Note: the PDK is modified. The flow below ran on IHP SG13G2 with a modified .lib file, in which the cells' delays, pin capacitances and power were randomly rescaled. The results are therefore not those of the original IHP SG13G2. The other PDK files (.lef, .gds, wire RC) are unchanged.

[src/rtl/route_interlock_ctrl.sv]
// route_interlock_ctrl: per-route IDLE/WAIT/SET/RELEASE interlock with lowest-index arbitration; APPROACH_LOCK_EN enables timed release.
module route_interlock_ctrl #(
  parameter int N_ROUTES = 8,
  parameter logic [N_ROUTES*N_ROUTES-1:0] CONFLICT = '0,
  parameter int RELEASE_CYCLES = 16
) (
  input  logic                i_clk,
  input  logic                i_rst,
  input  logic [N_ROUTES-1:0] i_req,
  output logic [N_ROUTES-1:0] o_grant,
  output logic [N_ROUTES-1:0] o_wait,
  output logic [N_ROUTES-1:0] o_release,
  output logic                o_fault
);
  typedef enum logic [1:0] {IDLE, WAIT, SET, RELEASE} state_e;
  if (N_ROUTES < 2 || N_ROUTES > 32 || RELEASE_CYCLES < 1) begin : g_bad_params
    $error("route_interlock_ctrl: parameter out of range");
  end
  state_e st_q [N_ROUTES];
  state_e st_d [N_ROUTES];
  logic [N_ROUTES-1:0] hold, cand, win;
  logic fault_d;
`ifdef APPROACH_LOCK_EN
  localparam int CW = $clog2(RELEASE_CYCLES + 1);
  logic [CW-1:0] cnt_q [N_ROUTES];
  logic [CW-1:0] cnt_d [N_ROUTES];
`endif
  function automatic logic conf(input int k, input int j);
    return (k != j) && (CONFLICT[k*N_ROUTES+j] || CONFLICT[j*N_ROUTES+k]);
  endfunction
  always_comb begin
    hold = '0;
    cand = '0;
    win = '0;
    fault_d = o_fault;
    for (int k = 0; k < N_ROUTES; k++)
      hold[k] = (st_q[k] == SET) || (st_q[k] == RELEASE);
    for (int k = 0; k < N_ROUTES; k++) begin
      cand[k] = ((st_q[k] == IDLE) || (st_q[k] == WAIT)) && i_req[k];
      for (int j = 0; j < N_ROUTES; j++)
        if (conf(k, j) && hold[j]) cand[k] = 1'b0;
    end
    for (int k = 0; k < N_ROUTES; k++) begin
      win[k] = cand[k];
      for (int j = 0; j < k; j++)
        if (conf(k, j) && cand[j]) win[k] = 1'b0;
    end
    for (int k = 0; k < N_ROUTES; k++)
      for (int j = k + 1; j < N_ROUTES; j++)
        if (conf(k, j) && hold[k] && hold[j]) fault_d = 1'b1;
    for (int k = 0; k < N_ROUTES; k++) begin
      st_d[k] = st_q[k];
`ifdef APPROACH_LOCK_EN
      cnt_d[k] = cnt_q[k];
`endif
      case (st_q[k])
        IDLE, WAIT: st_d[k] = !i_req[k] ? IDLE : win[k] ? SET : WAIT;
`ifdef APPROACH_LOCK_EN
        SET: begin
          st_d[k] = i_req[k] ? SET : RELEASE;
          cnt_d[k] = i_req[k] ? cnt_q[k] : CW'(RELEASE_CYCLES - 1);
        end
        default: begin
          st_d[k] = (cnt_q[k] == '0) ? IDLE : RELEASE;
          cnt_d[k] = (cnt_q[k] == '0) ? '0 : cnt_q[k] - 1'b1;
        end
`else
        SET: st_d[k] = i_req[k] ? SET : IDLE;
        default: st_d[k] = IDLE;
`endif
      endcase
    end
  end
  always_ff @(posedge i_clk) begin
    if (i_rst) begin
      for (int k = 0; k < N_ROUTES; k++) begin
        st_q[k] <= IDLE;
`ifdef APPROACH_LOCK_EN
        cnt_q[k] <= '0;
`endif
      end
      o_grant <= '0;
      o_wait <= '0;
`ifdef APPROACH_LOCK_EN
      o_release <= '0;
`endif
      o_fault <= 1'b0;
    end else begin
      for (int k = 0; k < N_ROUTES; k++) begin
        st_q[k] <= st_d[k];
        o_grant[k] <= st_d[k] == SET;
        o_wait[k] <= st_d[k] == WAIT;
`ifdef APPROACH_LOCK_EN
        cnt_q[k] <= cnt_d[k];
        o_release[k] <= st_d[k] == RELEASE;
`endif
      end
      o_fault <= fault_d;
    end
  end
`ifndef APPROACH_LOCK_EN
  assign o_release = '0;
`endif
endmodule

[config.mk]
export PLATFORM = ihp-sg13g2
export DESIGN_NAME = route_interlock_ctrl
export DESIGN_NICKNAME = d
export VERILOG_FILES = /design/src/rtl/route_interlock_ctrl.sv
export SDC_FILE = /design/constraint.sdc
export NUM_CORES = 1
export LEC_CHECK = 0
export BUFFER_PORTS_ARGS = -buffer_cell sg13g2_buf_1
export CAP_MARGIN = 25
export CORE_AREA = 35 35 98 101
export DETAILED_ROUTE_END_ITERATION = 7
export DIE_AREA = 0 0 133 136
export LIB_FILES = /design/modified/sg13g2_stdcell_typ_1p20V_25C.lib
export PLACE_DENSITY = 0.43
export RECOVER_POWER = 25
export SLEW_MARGIN = 5
export SYNTH_ARGS = -nofsm -noshare
export SYNTH_HDL_FRONTEND = slang
export SYNTH_SLANG_ARGS = --single-unit
[constraint.sdc]
create_clock -name i_clk -period 0.8 [get_ports i_clk]
set_input_delay 0.16 -clock i_clk [delete_from_list [all_inputs] [get_ports i_clk]]
set_output_delay 0.16 -clock i_clk [all_outputs]
set_load 0.005 [all_outputs]
[ihp-sg13g2_excerpts/config.mk]
# Some lines of ihp-sg13g2/config.mk
# The design's config.mk overrides what is set with ?=.
export DONT_USE_CELLS += \
sg13g2_lgcp_1 \
sg13g2_sighold \
sg13g2_slgcp_1 \
sg13g2_dfrbp_2
export MIN_ROUTING_LAYER    ?= Metal2
export MAX_ROUTING_LAYER    ?= Metal5
[ihp-sg13g2_excerpts/tech.lef]
# Some lines of ihp-sg13g2/lef/sg13g2_tech.lef
LAYER Metal1
  TYPE ROUTING ;
  DIRECTION HORIZONTAL ;
  PITCH 0.42 ;
  WIDTH 0.16 ;
END Metal1
LAYER Metal2
  TYPE ROUTING ;
  DIRECTION VERTICAL ;
  PITCH 0.48 ;
  WIDTH 0.20 ;
END Metal2
LAYER Metal3
  TYPE ROUTING ;
  DIRECTION HORIZONTAL ;
  PITCH 0.42 ;
  WIDTH 0.20 ;
END Metal3
LAYER Metal4
  TYPE ROUTING ;
  DIRECTION VERTICAL ;
  PITCH 0.48 ;
  WIDTH 0.20 ;
END Metal4
LAYER Metal5
  TYPE ROUTING ;
  DIRECTION HORIZONTAL ;
  PITCH 0.42 ;
  WIDTH 0.20 ;
END Metal5
# Some lines of ihp-sg13g2/lef/sg13g2_stdcell.lef
SITE CoreSite
  CLASS CORE ;
  SIZE 0.48 BY 3.78 ;
END CoreSite
[ihp-sg13g2_excerpts/setRC.tcl]
# Some lines of ihp-sg13g2/setRC.tcl
# kohm/um and pF/um, for estimates until the routed wires are extracted.
set_layer_rc -layer Metal2 -resistance 2.53519E-03 -capacitance 1.69121E-04
set_layer_rc -layer Metal3 -resistance 1.54329E-03 -capacitance 1.82832E-04
set_layer_rc -layer Metal4 -resistance 6.31424E-04 -capacitance 1.66454E-04
set_layer_rc -layer Metal5 -resistance 6.84051E-04 -capacitance 8.57431E-05
set_wire_rc -signal -resistance 2.07259E-03 -capacitance 1.73072E-04
set_wire_rc -clock -resistance 2.48603E-03 -capacitance 1.44812E-04
[ihp-sg13g2_excerpts/modified/cells.lib]
/* modified .lib (not the original values) */
/* Excerpt of the modified library that the flow read. Cells: for some kinds of gate, the type with
   the most instances after synthesis of run 1. It also covers part of the worst setup path after
   layout of run 1. Delay tables are given for some arcs of that path, cut to the rows and columns
   near its slews and loads. The other tables are samples, cut to their first index points. Other
   cells, attributes and tables are omitted. */
/* /design/modified/sg13g2_stdcell_typ_1p20V_25C.lib (modified) */
library (sg13g2_stdcell_typ_1p20V_25C) {
  delay_model : table_lookup;
  capacitive_load_unit (1,pf);
  leakage_power_unit : "1pW";
  time_unit : "1ns";
  voltage_unit : "1V";
  nom_voltage : 1.2;
  power_lut_template (POWER_7x7ds1) {
    variable_1 : input_transition_time;
    variable_2 : total_output_net_capacitance;
  }
  lu_table_template (TIMING_DELAY_7x7ds1) {
    variable_1 : input_net_transition;
    variable_2 : total_output_net_capacitance;
  }
  power_lut_template (passive_POWER_7x1ds1) {
    variable_1 : input_transition_time;
  }
  cell (sg13g2_buf_1) {
    area : 7.2576;
    cell_leakage_power : 210.705;
    pin (X) {
      direction : "output";
      function : "A";
      timing () {
        related_pin : "A";
        timing_sense : positive_unate;
        timing_type : combinational;
        cell_rise (TIMING_DELAY_7x7ds1) {
          index_1 ("0.0186, 0.0966");
          index_2 ("0.001, 0.0234, 0.039");
          values ( \
            "0.0303175, 0.0703421, 0.0969235", \
            "0.0506143, 0.0910291, 0.117654" \
          );
        }
      }
      internal_power () {
        related_pin : "A";
        rise_power (POWER_7x7ds1) {
          index_1 ("0.0186, 0.0966");
          index_2 ("0.001, 0.0234, 0.039");
          values ( \
            "0.00382866, 0.00410336, 0.00409631", \
            "0.00364684, 0.003872, 0.00392346" \
          );
        }
      }
    }
    pin (A) {
      direction : "input";
      capacitance : 0.00212759;
    }
  }
  cell (sg13g2_dfrbpq_1) {
    area : 48.9888;
    cell_leakage_power : 1276.29;
    pin (Q) {
      direction : "output";
      function : "IQ";
      timing () {
        related_pin : "CLK";
        timing_sense : non_unate;
        timing_type : rising_edge;
        cell_rise (TIMING_DELAY_7x7ds1) {
          index_1 ("0.0186, 0.0966");
          index_2 ("0.001, 0.0234");
          values ( \
            "0.118797, 0.168383", \
            "0.147351, 0.197374" \
          );
        }
      }
    }
    pin (CLK) {
      direction : "input";
      capacitance : 0.00199417;
      internal_power () {
        rise_power (passive_POWER_7x1ds1) {
          index_1 ("0.0186, 0.0966, 0.174");
          values ( \
            "0.00729089, 0.00703593, 0.00705335" \
          );
        }
      }
    }
    pin (D) {
      direction : "input";
      capacitance : 0.00102213;
    }
    pin (RESET_B) {
      direction : "input";
      capacitance : 0.0036624;
    }
    ff (IQ,IQN) {
      clear : "RESET_B'";
      clocked_on : "CLK";
      next_state : "D";
    }
  }
  cell (sg13g2_nor2b_2) {
    area : 12.7008;
    cell_leakage_power : 571.671;
    pin (Y) {
      direction : "output";
      function : "!(A+!B_N)";
      timing () {
        related_pin : "A";
        timing_sense : negative_unate;
        timing_type : combinational;
        cell_rise (TIMING_DELAY_7x7ds1) {
          index_1 ("0.0186, 0.0966");
          index_2 ("0.001, 0.0468");
          values ( \
            "0.0242703, 0.131865", \
            "0.0405312, 0.159772" \
          );
        }
      }
      internal_power () {
        related_pin : "B_N";
        rise_power (POWER_7x7ds1) {
          index_1 ("0.0186, 0.0966");
          index_2 ("0.001, 0.0468, 0.078");
          values ( \
            "0.00547546, 0.00578707, 0.00577466", \
            "0.00538611, 0.00568634, 0.0056892" \
          );
        }
      }
    }
    pin (A) {
      direction : "input";
      capacitance : 0.00555822;
    }
    pin (B_N) {
      direction : "input";
      capacitance : 0.00262686;
    }
  }
  cell (sg13g2_tiehi) {
    area : 7.2576;
    cell_leakage_power : 80.1312;
    pin (L_HI) {
      direction : "output";
      function : "1";
    }
  }
}
(results with the modified .lib)
Word level (Yosys, flattened, before mapping) --
Memory sizes are Yosys's and may differ from the RTL's. Cells that the tools add are included.
Word-level totals: RAM bits 16, word-level logic and storage cells 118, latch bits 0, ROM bits 0, memories 1, input bits 10, output and inout bits 25, register bits after elaboration 16
Cells by class: eq/ne operators 32, muxes and demuxes 43, $mul 0, magnitude comparators 0, $add $sub $neg 0, shifts and indexed selects 0, div/mod/pow operators 0, bitwise logic cells 8, reduce and logical (&&, ||, !) cells 32
Memories:
- st_q | words 8, width 2, read ports 8, clocked after Yosys merged registers in 0, write ports 8, RTL line 19 | state_e st_q [N_ROUTES];
Operators by type and width (count):
- $mux W2 | 32
- $eq A2 B1 Y1 const B | 16
- $eq A2 B2 Y1 const B | 16
- $pmux W2 S2 | 8
- $logic_not A2 Y1 | 8
- $reduce_or A2 Y1 | 8
- $logic_and A1 B1 Y1 | 8
- $logic_or A1 B1 Y1 | 8
- $or A1 B1 Y1 | 8
- $mux W1 | 3

Logic depth before layout (Yosys ltp) --
Gate-level depths: netlist of run 1. An unclocked memory read counts as a cell.
word-level depth 8, depth in mapped cells 1, depth with buffers taken out 1

Worst setup path before layout of run 1 --
No wires, ideal clock.
path type input -> register, start input i_req[0], end register o_grant[0], stages on the path 1, path buffers 0, path slack 0.498 ns, setup time 0.088 ns, required time 0.712 ns, data arrival time 0.215 ns, path through nor2b_2
On the way: longest elaborated chain between the ends 5, elaborated cells on any way between the ends 6, those cells by class eq/ne (1); mux (4); reduce/logical (1)
RTL lines:
- start: declaration | RTL line 9 | input logic [N_ROUTES-1:0] i_req,
- $logic_and A1 B1 Y1 | RTL line 39 | cand[k] = ((st_q[k] == IDLE) || (st_q[k] == WAIT)) && i_req[k];
- $mux W2 (2 in series) | RTL line 57 | IDLE, WAIT: st_d[k] = !i_req[k] ? IDLE : win[k] ? SET : WAIT;
- $pmux W2 S2 (*) | RTL line 56 | case (st_q[k])
- $eq A2 B2 Y1 (*) | RTL line 91 | o_grant[k] <= st_d[k] == SET;
- end signal: assignment | RTL line 82 | o_grant <= '0;
- end signal: indexed assignment | RTL line 91
- end: declaration | RTL line 10 | output logic [N_ROUTES-1:0] o_grant,
Every way passes the cells marked *; elsewhere a longest branch is shown, timed or not. A chain may end at the register's enable or synchronous reset.

Cells and area after synthesis of run 1, for the excerpt's cell types --
Cells by type:
- buf_1 | count 17, area of all instances 123.4 sq um
- dfrbpq_1 | count 8, area of all instances 391.9 sq um
- nor2b_2 | count 8, area of all instances 101.6 sq um
- tiehi | count 1, area of all instances 7.3 sq um
- other types (1) | count 1, area of all instances 7.3 sq um
- all cells | count 35, area of all instances 631.4 sq um

Worst setup path after layout of run 1, arc by arc --
Loads are pin plus wire capacitance. Wire resistance can move a delay away from a plain table lookup.
Start of the path: path type register -> output, clock arrival at the launching flip-flop 0.0854 ns
Arcs:
- dfrbpq_1 | timing arc CLK -> Q, transitions rise -> rise, input wire delay 0.0000 ns, input slew 0.0249 ns, fanout 1, load 0.0035 pF, arc delay 0.1266 ns, arrival at the output 0.2120 ns
- buf_1 | timing arc A -> X, transitions rise -> rise, input wire delay 0.0000 ns, input slew 0.0199 ns, fanout 1, load 0.0122 pF, arc delay 0.0506 ns, arrival at the output 0.2627 ns
End of the path: data arrival time 0.2629 ns, required time 0.6400 ns, path slack 0.3771 ns

(results with the modified .lib)
==> results.md, run 1 <==
* Result of the run: complete, no violations
* Average footprint of a synthesized cell at 18.0 um2
* Die Wd at 133 um
* Crit path required time at 640 ps
* Slowest cell on crit path: sg13g2_dfrbpq_1
* Leakage component of the power at 266 nW
* Number of DRC violations after detailed-routing iteration 0 at 12
* Number of filler cells placed in the layout at 275
* Critical path depth at 1
* Count of instances resized after the clock tree is built at 0
* Area leader, netlist: sg13g2_dfrbpq_1
* Number of setup violations in the final report at 0
* Overflow left after global routing at 0
* Boundary Pins at 35
* Count of TritonRoute iterations in the first routing pass at 2
* Library cell used as clock root buffer: sg13g2_buf_2
* Crit path capture: o_grant[7]
* Number of antenna violations at the first check in global routing at 0
* Family of cells with the greatest summed delay on the critical path: flip-flops
* Tightest slew margin relative to the limit at 94.5%
* CP Buf/Inv Count at 1
* Starting Density at 16.6%
* Die footprint at 18,100 um2
* Number of buffers created by CTS at 3
* Reg clk slew, reported paths at 20 ps
* Final hold violation count at 0
* Worst slack at placement at 385 ps
* Number of max-cap violations at 0
* CP max FO at 1
* Arrival time at the worst endpoint at 260 ps
* Final Critical Period at 423 ps
* Post-synthesis register bit count at 8
* Synth top area share at 62.1%
* Delay of the slowest critical-path stage at 130 ps
* Worst setup path startpoint: st_q[0][15]$_SDFF_PP0_
* GRT Overall Usage at 1.56%
* Detailed-route via count at 207
* Max-fanout violation count at 0
* Max IR drop VDD at 968 uV
* Buffers inserted during post-CTS setup optimization at 0
* Pwr dens at 661 nW/um2
* Clock Path Buffers at 2
* Class of the tightest hold or removal check: primary input to flip-flop
* Peak Freq at 2360 MHz
* Crit share post-route at 52.9%
* Final-report max-slew violation count at 0
* Tap cell count at 0
* Worst path cell trace: buf_1
* Number of global-route vias before repair at 272
* Growth of design area from synthesis to finish at 30.7%
* Register area share after synthesis at 62.1%
* Antenna violation net count after detailed routing at 0
* Critical Setup Path Class: flip-flop to primary output
* Average vias per placed instance at 3.39
* Port Buf Inserts at 17
* Distinct cell type count of the synthesized netlist at 5
* Unrepaired setup endpoints after global routing: no
* Avg WL per Cell at 31.3 um
* Final WS setup at 377 ps
* Count of warnings emitted by yosys at 1
* Pin slew with the least headroom to its limit at 137 ps
* Post-synthesis cell area at 631 um2
* Clock Sinks at 8
* Wire length of the first global-routing pass at 2610 um
* H-tree Lvls at 1
* Synth area leaders: sg13g2_dfrbpq_1 (62%), sg13g2_buf_1 (20%), sg13g2_nor2b_2 (16%)
* DRC violation count after routing at 0
* Row cnt at 16
* Fraction of layout cells with a size suffix above 1 at 18.0%
* Die height at 136 um
* Worst setup EP type: primary output
* Number of antenna diodes at 0
* Number of hold buffers added after CTS at 0
* Floorplan Core Area at 3800 um2
* Post-route core utilization at 21.7%
* Startpoint Class: flip-flop
* Largest net degree at the start of global routing at 9
* Total Neg Setup Slack at 0 ps
* Final RePlAce weighted congestion at 0.532
* Syn Inst Count at 35
* Number of nets in the layout at 73
* Routed WL at 1910 um
* Clock tree from TritonCTS: done
## metal layers
| metal | wire, um | track usage [%] | vias to the layer above |
|---|---|---|---|
| Metal1 | - | - | 122 |
| Metal2 | 547 | 2.31 | 85 |
| Metal3 | 1360 | 3.73 | 0 |
| Metal4 | 0 | 0 | 0 |
| Metal5 | 0 | 0 | - |
## cells in the final DEF (no fill, tap or decap)
cell type	n
sg13g2_tielo	17
sg13g2_buf_1	17
sg13g2_nor2b_2	8
sg13g2_dfrbpq_1	8
sg13g2_tiehi	8
sg13g2_buf_2	3
## sequential cells by signal (all words and copies together), names as in the netlist
| signal | cells |
|---|---|
| o_grant | 7 |
| st_q | 1 |
## cell type report
type | count | area [um2] | area share [%]
Sequential cell | 8 | 392 | 47.5
Tie cell | 25 | 181 | 22.0
Timing Repair Buffer | 17 | 123 | 14.9
Multi-Input combinational cell | 8 | 102 | 12.3
Clock buffer | 3 | 27.2 | 3.30
## cell usage after synthesis
cell             number
sg13g2_buf_1         17
sg13g2_dfrbpq_1       8
sg13g2_nor2b_2        8
sg13g2_tiehi          1
sg13g2_tielo          1
## where the power goes
| group | switching (W) | total, W | internal [W] |
|---|---|---|---|
| Combinational | 0.0000338 | 0.0000520 | 0.0000182 |
| Sequential | 0.00000228 | 0.000373 | 0.000370 |
| Clock | 0.0000709 | 0.000121 | 0.0000495 |
## cell families after synthesis
| group | share of synthesized area, % |
|---|---|
| buffers and inverters | 19.5 |
| DFF | 62.1 |
| and+or+nand+nor | 16.1 |
| other | 2.30 |
## per-stage QoR
stage | power, W | hold slack, ps | cells | area (um2)
after global routing | 0.000582 | 176 | 61 | 826
after global placement | 0.000423 | 273 | 58 | 798
after detailed placement | 0.000422 | 273 | 58 | 798
final | 0.000545 | 182 | 61 | 826
after floorplan | 0.000409 | 198 | 58 | 798
after CTS | 0.000549 | 179 | 61 | 826
## worst min path at each step
stage               startpoint                    end  slack [ps]  depth (start not counted)
finish                i_req[4]  o_grant[4]$_SDFF_PP0_         180                          2
global route          i_req[4]  o_grant[4]$_SDFF_PP0_         180                          2
CTS                   i_req[4]  o_grant[4]$_SDFF_PP0_         180                          2
detailed placement    i_req[4]  o_grant[4]$_SDFF_PP0_         270                          2
global placement      i_req[6]  o_grant[6]$_SDFF_PP0_         270                          2
floorplan                i_rst  o_grant[0]$_SDFF_PP0_         200                          1
(Power assumes the default switching activity.)
==> inputs of run 2 (changes only) <==
- ABC_AREA: default -> 1
- PLACE_DENSITY: 0.43 -> 0.44
(results with the modified .lib)
==> run 2 against run 1 <==
Compared with the run above:
- clock power fell by 3%
- flip-flop and latch count did not move
- area after synthesis rose by 4.6%
- global-route usage barely moved
- synthesized cell count rose by 23%
- first-iteration DRC count fell by 75%
- worst hold slack got worse by 5.6 ps
- sequential power barely moved
- sequential share of layout area fell by 1.6 points
- die area did not move
- wire length rose by 0.78%
- fmax barely moved
- critical endpoint unchanged
- largest cell class unchanged
- highest routed layer unchanged
==> results.md, run 2 <==
* Port Buf Inserts at 17 (unchanged)
* Die height at 136 um (unchanged)
* Area leader, netlist: sg13g2_dfrbpq_1
* Tap cell count at 0 (unchanged)
* Final hold violation count at 0 (unchanged)
* Number of antenna diodes at 0 (unchanged)
* GRT Overall Usage at 1.52% (-0.039 points)
* Detailed-route via count at 232 (+12%)
* Final RePlAce weighted congestion at 0.528 (-0.68%)
* Distinct cell type count of the synthesized netlist at 6 (+1)
* Crit path required time at 640 ps (about the same)
* Critical Setup Path Class: flip-flop to primary output
* Startpoint Class: flip-flop
* Synth top area share at 59.3% (-2.7 points)
* Leakage component of the power at 261 nW (-2.0%)
* Library cell used as clock root buffer: sg13g2_buf_2
* Number of max-cap violations at 0 (unchanged)
* H-tree Lvls at 1 (unchanged)
* Synth area leaders: sg13g2_dfrbpq_1 (59%), sg13g2_buf_1 (19%), sg13g2_nor2_2 (13%)
* Count of instances resized after the clock tree is built at 0 (unchanged)
* Crit share post-route at 52.8% (about the same)
* Worst setup EP type: primary output
* Largest registers: o_grant x7, st_q x1
* Total Neg Setup Slack at 0 ps (unchanged)
* DRC violation count after routing at 0 (unchanged)
* Count of TritonRoute iterations in the first routing pass at 2 (unchanged)
* Worst path cell trace: buf_1
* CP max FO at 1 (unchanged)
* Reg clk slew, reported paths at 20 ps (about the same)
* Number of setup violations in the final report at 0 (unchanged)
* Wire length of the first global-routing pass at 2520 um (-3.6%)
* Routed WL at 1930 um (+0.78%)
* Starting Density at 17.4% (+0.76 points)
* Count of warnings emitted by yosys at 1 (unchanged)
* Post-synthesis cell area at 660 um2 (+4.6%)
* Number of buffers created by CTS at 3 (unchanged)
* Final Critical Period at 422 ps (-0.398 ps)
* Critical path depth at 1 (unchanged)
* Delay of the slowest critical-path stage at 130 ps (about the same)
* Number of DRC violations after detailed-routing iteration 0 at 3 (-9)
* Pwr dens at 635 nW/um2 (-3.8%)
* Antenna violation net count after detailed routing at 0 (unchanged)
* Final-report max-slew violation count at 0 (unchanged)
* Syn Inst Count at 43 (+23%)
* Number of filler cells placed in the layout at 282 (+2.5%)
* Prevailing post-synth register cell: sg13g2_dfrbpq_1
* Family of cells with the greatest summed delay on the critical path: flip-flops
* Clock tree from TritonCTS: done
* Largest net degree at the start of global routing at 9 (unchanged)
* Floorplan Core Area at 3800 um2 (unchanged)
* Buffers inserted during post-CTS setup optimization at 0 (unchanged)
* Post-route core utilization at 22.5% (+0.76 points)
* Pin slew with the least headroom to its limit at 141 ps (+4.15 ps)
* Leading cell type by number of instances after synthesis: sg13g2_buf_1
* Number of nets in the layout at 81 (+11%)
* Row cnt at 16 (unchanged)
* Crit path capture: o_grant[7]
* Number of hold buffers added after CTS at 0 (unchanged)
* Class of the tightest hold or removal check: primary input to flip-flop
* Average vias per placed instance at 3.36 (-0.92%)
* Top reg by flops: o_grant
* CP Buf/Inv Count at 1 (unchanged)
* Clock Sinks at 8 (unchanged)
* Fraction of layout cells with a size suffix above 1 at 15.9% (-2.1 points)
* Max IR drop VDD at 1300 uV (+35%)
* Post-synthesis register bit count at 8 (unchanged)
* Die footprint at 18,100 um2 (unchanged)
* Average footprint of a synthesized cell at 15.4 um2 (-15%)
* Largest register FFs at 7 (unchanged)
* Clock Path Buffers at 2 (unchanged)
* Die Wd at 133 um (unchanged)
* Max-fanout violation count at 0 (unchanged)
* Slowest cell on crit path: sg13g2_dfrbpq_1
* Worst setup path startpoint: st_q[0][15]$_SDFF_PP0_
* Growth of design area from synthesis to finish at 29.4%
* Result of the run: complete, no violations
* Boundary Pins at 35 (unchanged)
* Avg WL per Cell at 27.9 um (-11%)
* Number of antenna violations at the first check in global routing at 0 (unchanged)
* Number of global-route vias before repair at 295 (+8.5%)
* Most frequent cells after synthesis: sg13g2_buf_1 (17), sg13g2_dfrbpq_1 (8), sg13g2_inv_1 (8), sg13g2_nor2_2 (8)
* Register area share after synthesis at 59.3% (-2.7 points)
* Tightest slew margin relative to the limit at 94.4% (-0.17 points)
* Leading cell types in the layout, fill and taps excluded: sg13g2_tielo (17), sg13g2_buf_1 (17)
* Arrival time at the worst endpoint at 260 ps (about the same)
* Overflow left after global routing at 0 (unchanged)
* Unrepaired setup endpoints after global routing: no
* Peak Freq at 2370 MHz (about the same)
-- run 2: through the flow --
step	setup WS, ps	area [um2]	instances	total power (W)	hold WS (ps)
after floorplan	508	827	66	0.000408	200
after global placement	375	827	66	0.000422	267
after detailed placement	372	827	66	0.000422	265
after CTS	373	855	69	0.000542	175
after global routing	358	855	69	0.000572	177
final	378	855	69	0.000543	177
-- run 2: worst min path at each step --
stage	start	end	slack, ps	cells past startpoint
after floorplan	i_rst	o_grant[0]$_SDFF_PP0_	200	1
after global placement	i_req[6]	o_grant[6]$_SDFF_PP0_	270	3
after detailed placement	i_req[2]	o_grant[2]$_SDFF_PP0_	270	3
after CTS	i_req[2]	o_grant[2]$_SDFF_PP0_	180	3
after global routing	i_req[2]	o_grant[2]$_SDFF_PP0_	180	3
final	i_req[2]	o_grant[2]$_SDFF_PP0_	180	3
-- run 2: cell type report --
class | instances | area [um2] | area share (%)
clock buffer | 3 | 27.2 | 3.18
multi-input combinational | 8 | 87.1 | 10.2
timing repair buffer | 17 | 123 | 14.4
tie | 25 | 181 | 21.2
sequential | 8 | 392 | 45.9
inverter | 8 | 43.5 | 5.10
-- run 2: logic make-up (layout without fill, tap and decap cells) --
logic type	count (synthesis)	in the layout	share of synthesized area [%]
buffers and inverters	25	28	25.3
DFF	8	8	59.3
and+or+nand+nor	8	8	13.2
other	2	25	2.20
-- run 2: where the power goes --
group	total, W	internal (W)	switching, W
registers	0.000373	0.000371	0.00000225
clock network	0.000117	0.0000494	0.0000673
logic	0.0000530	0.0000134	0.0000396
-- run 2: layer usage --
layer	up-vias	global-route usage (%)	routed length, um
Metal1	137	-	-
Metal2	95	2.31	572
Metal3	0	3.60	1350
Metal4	0	0	0
Metal5	-	0	0
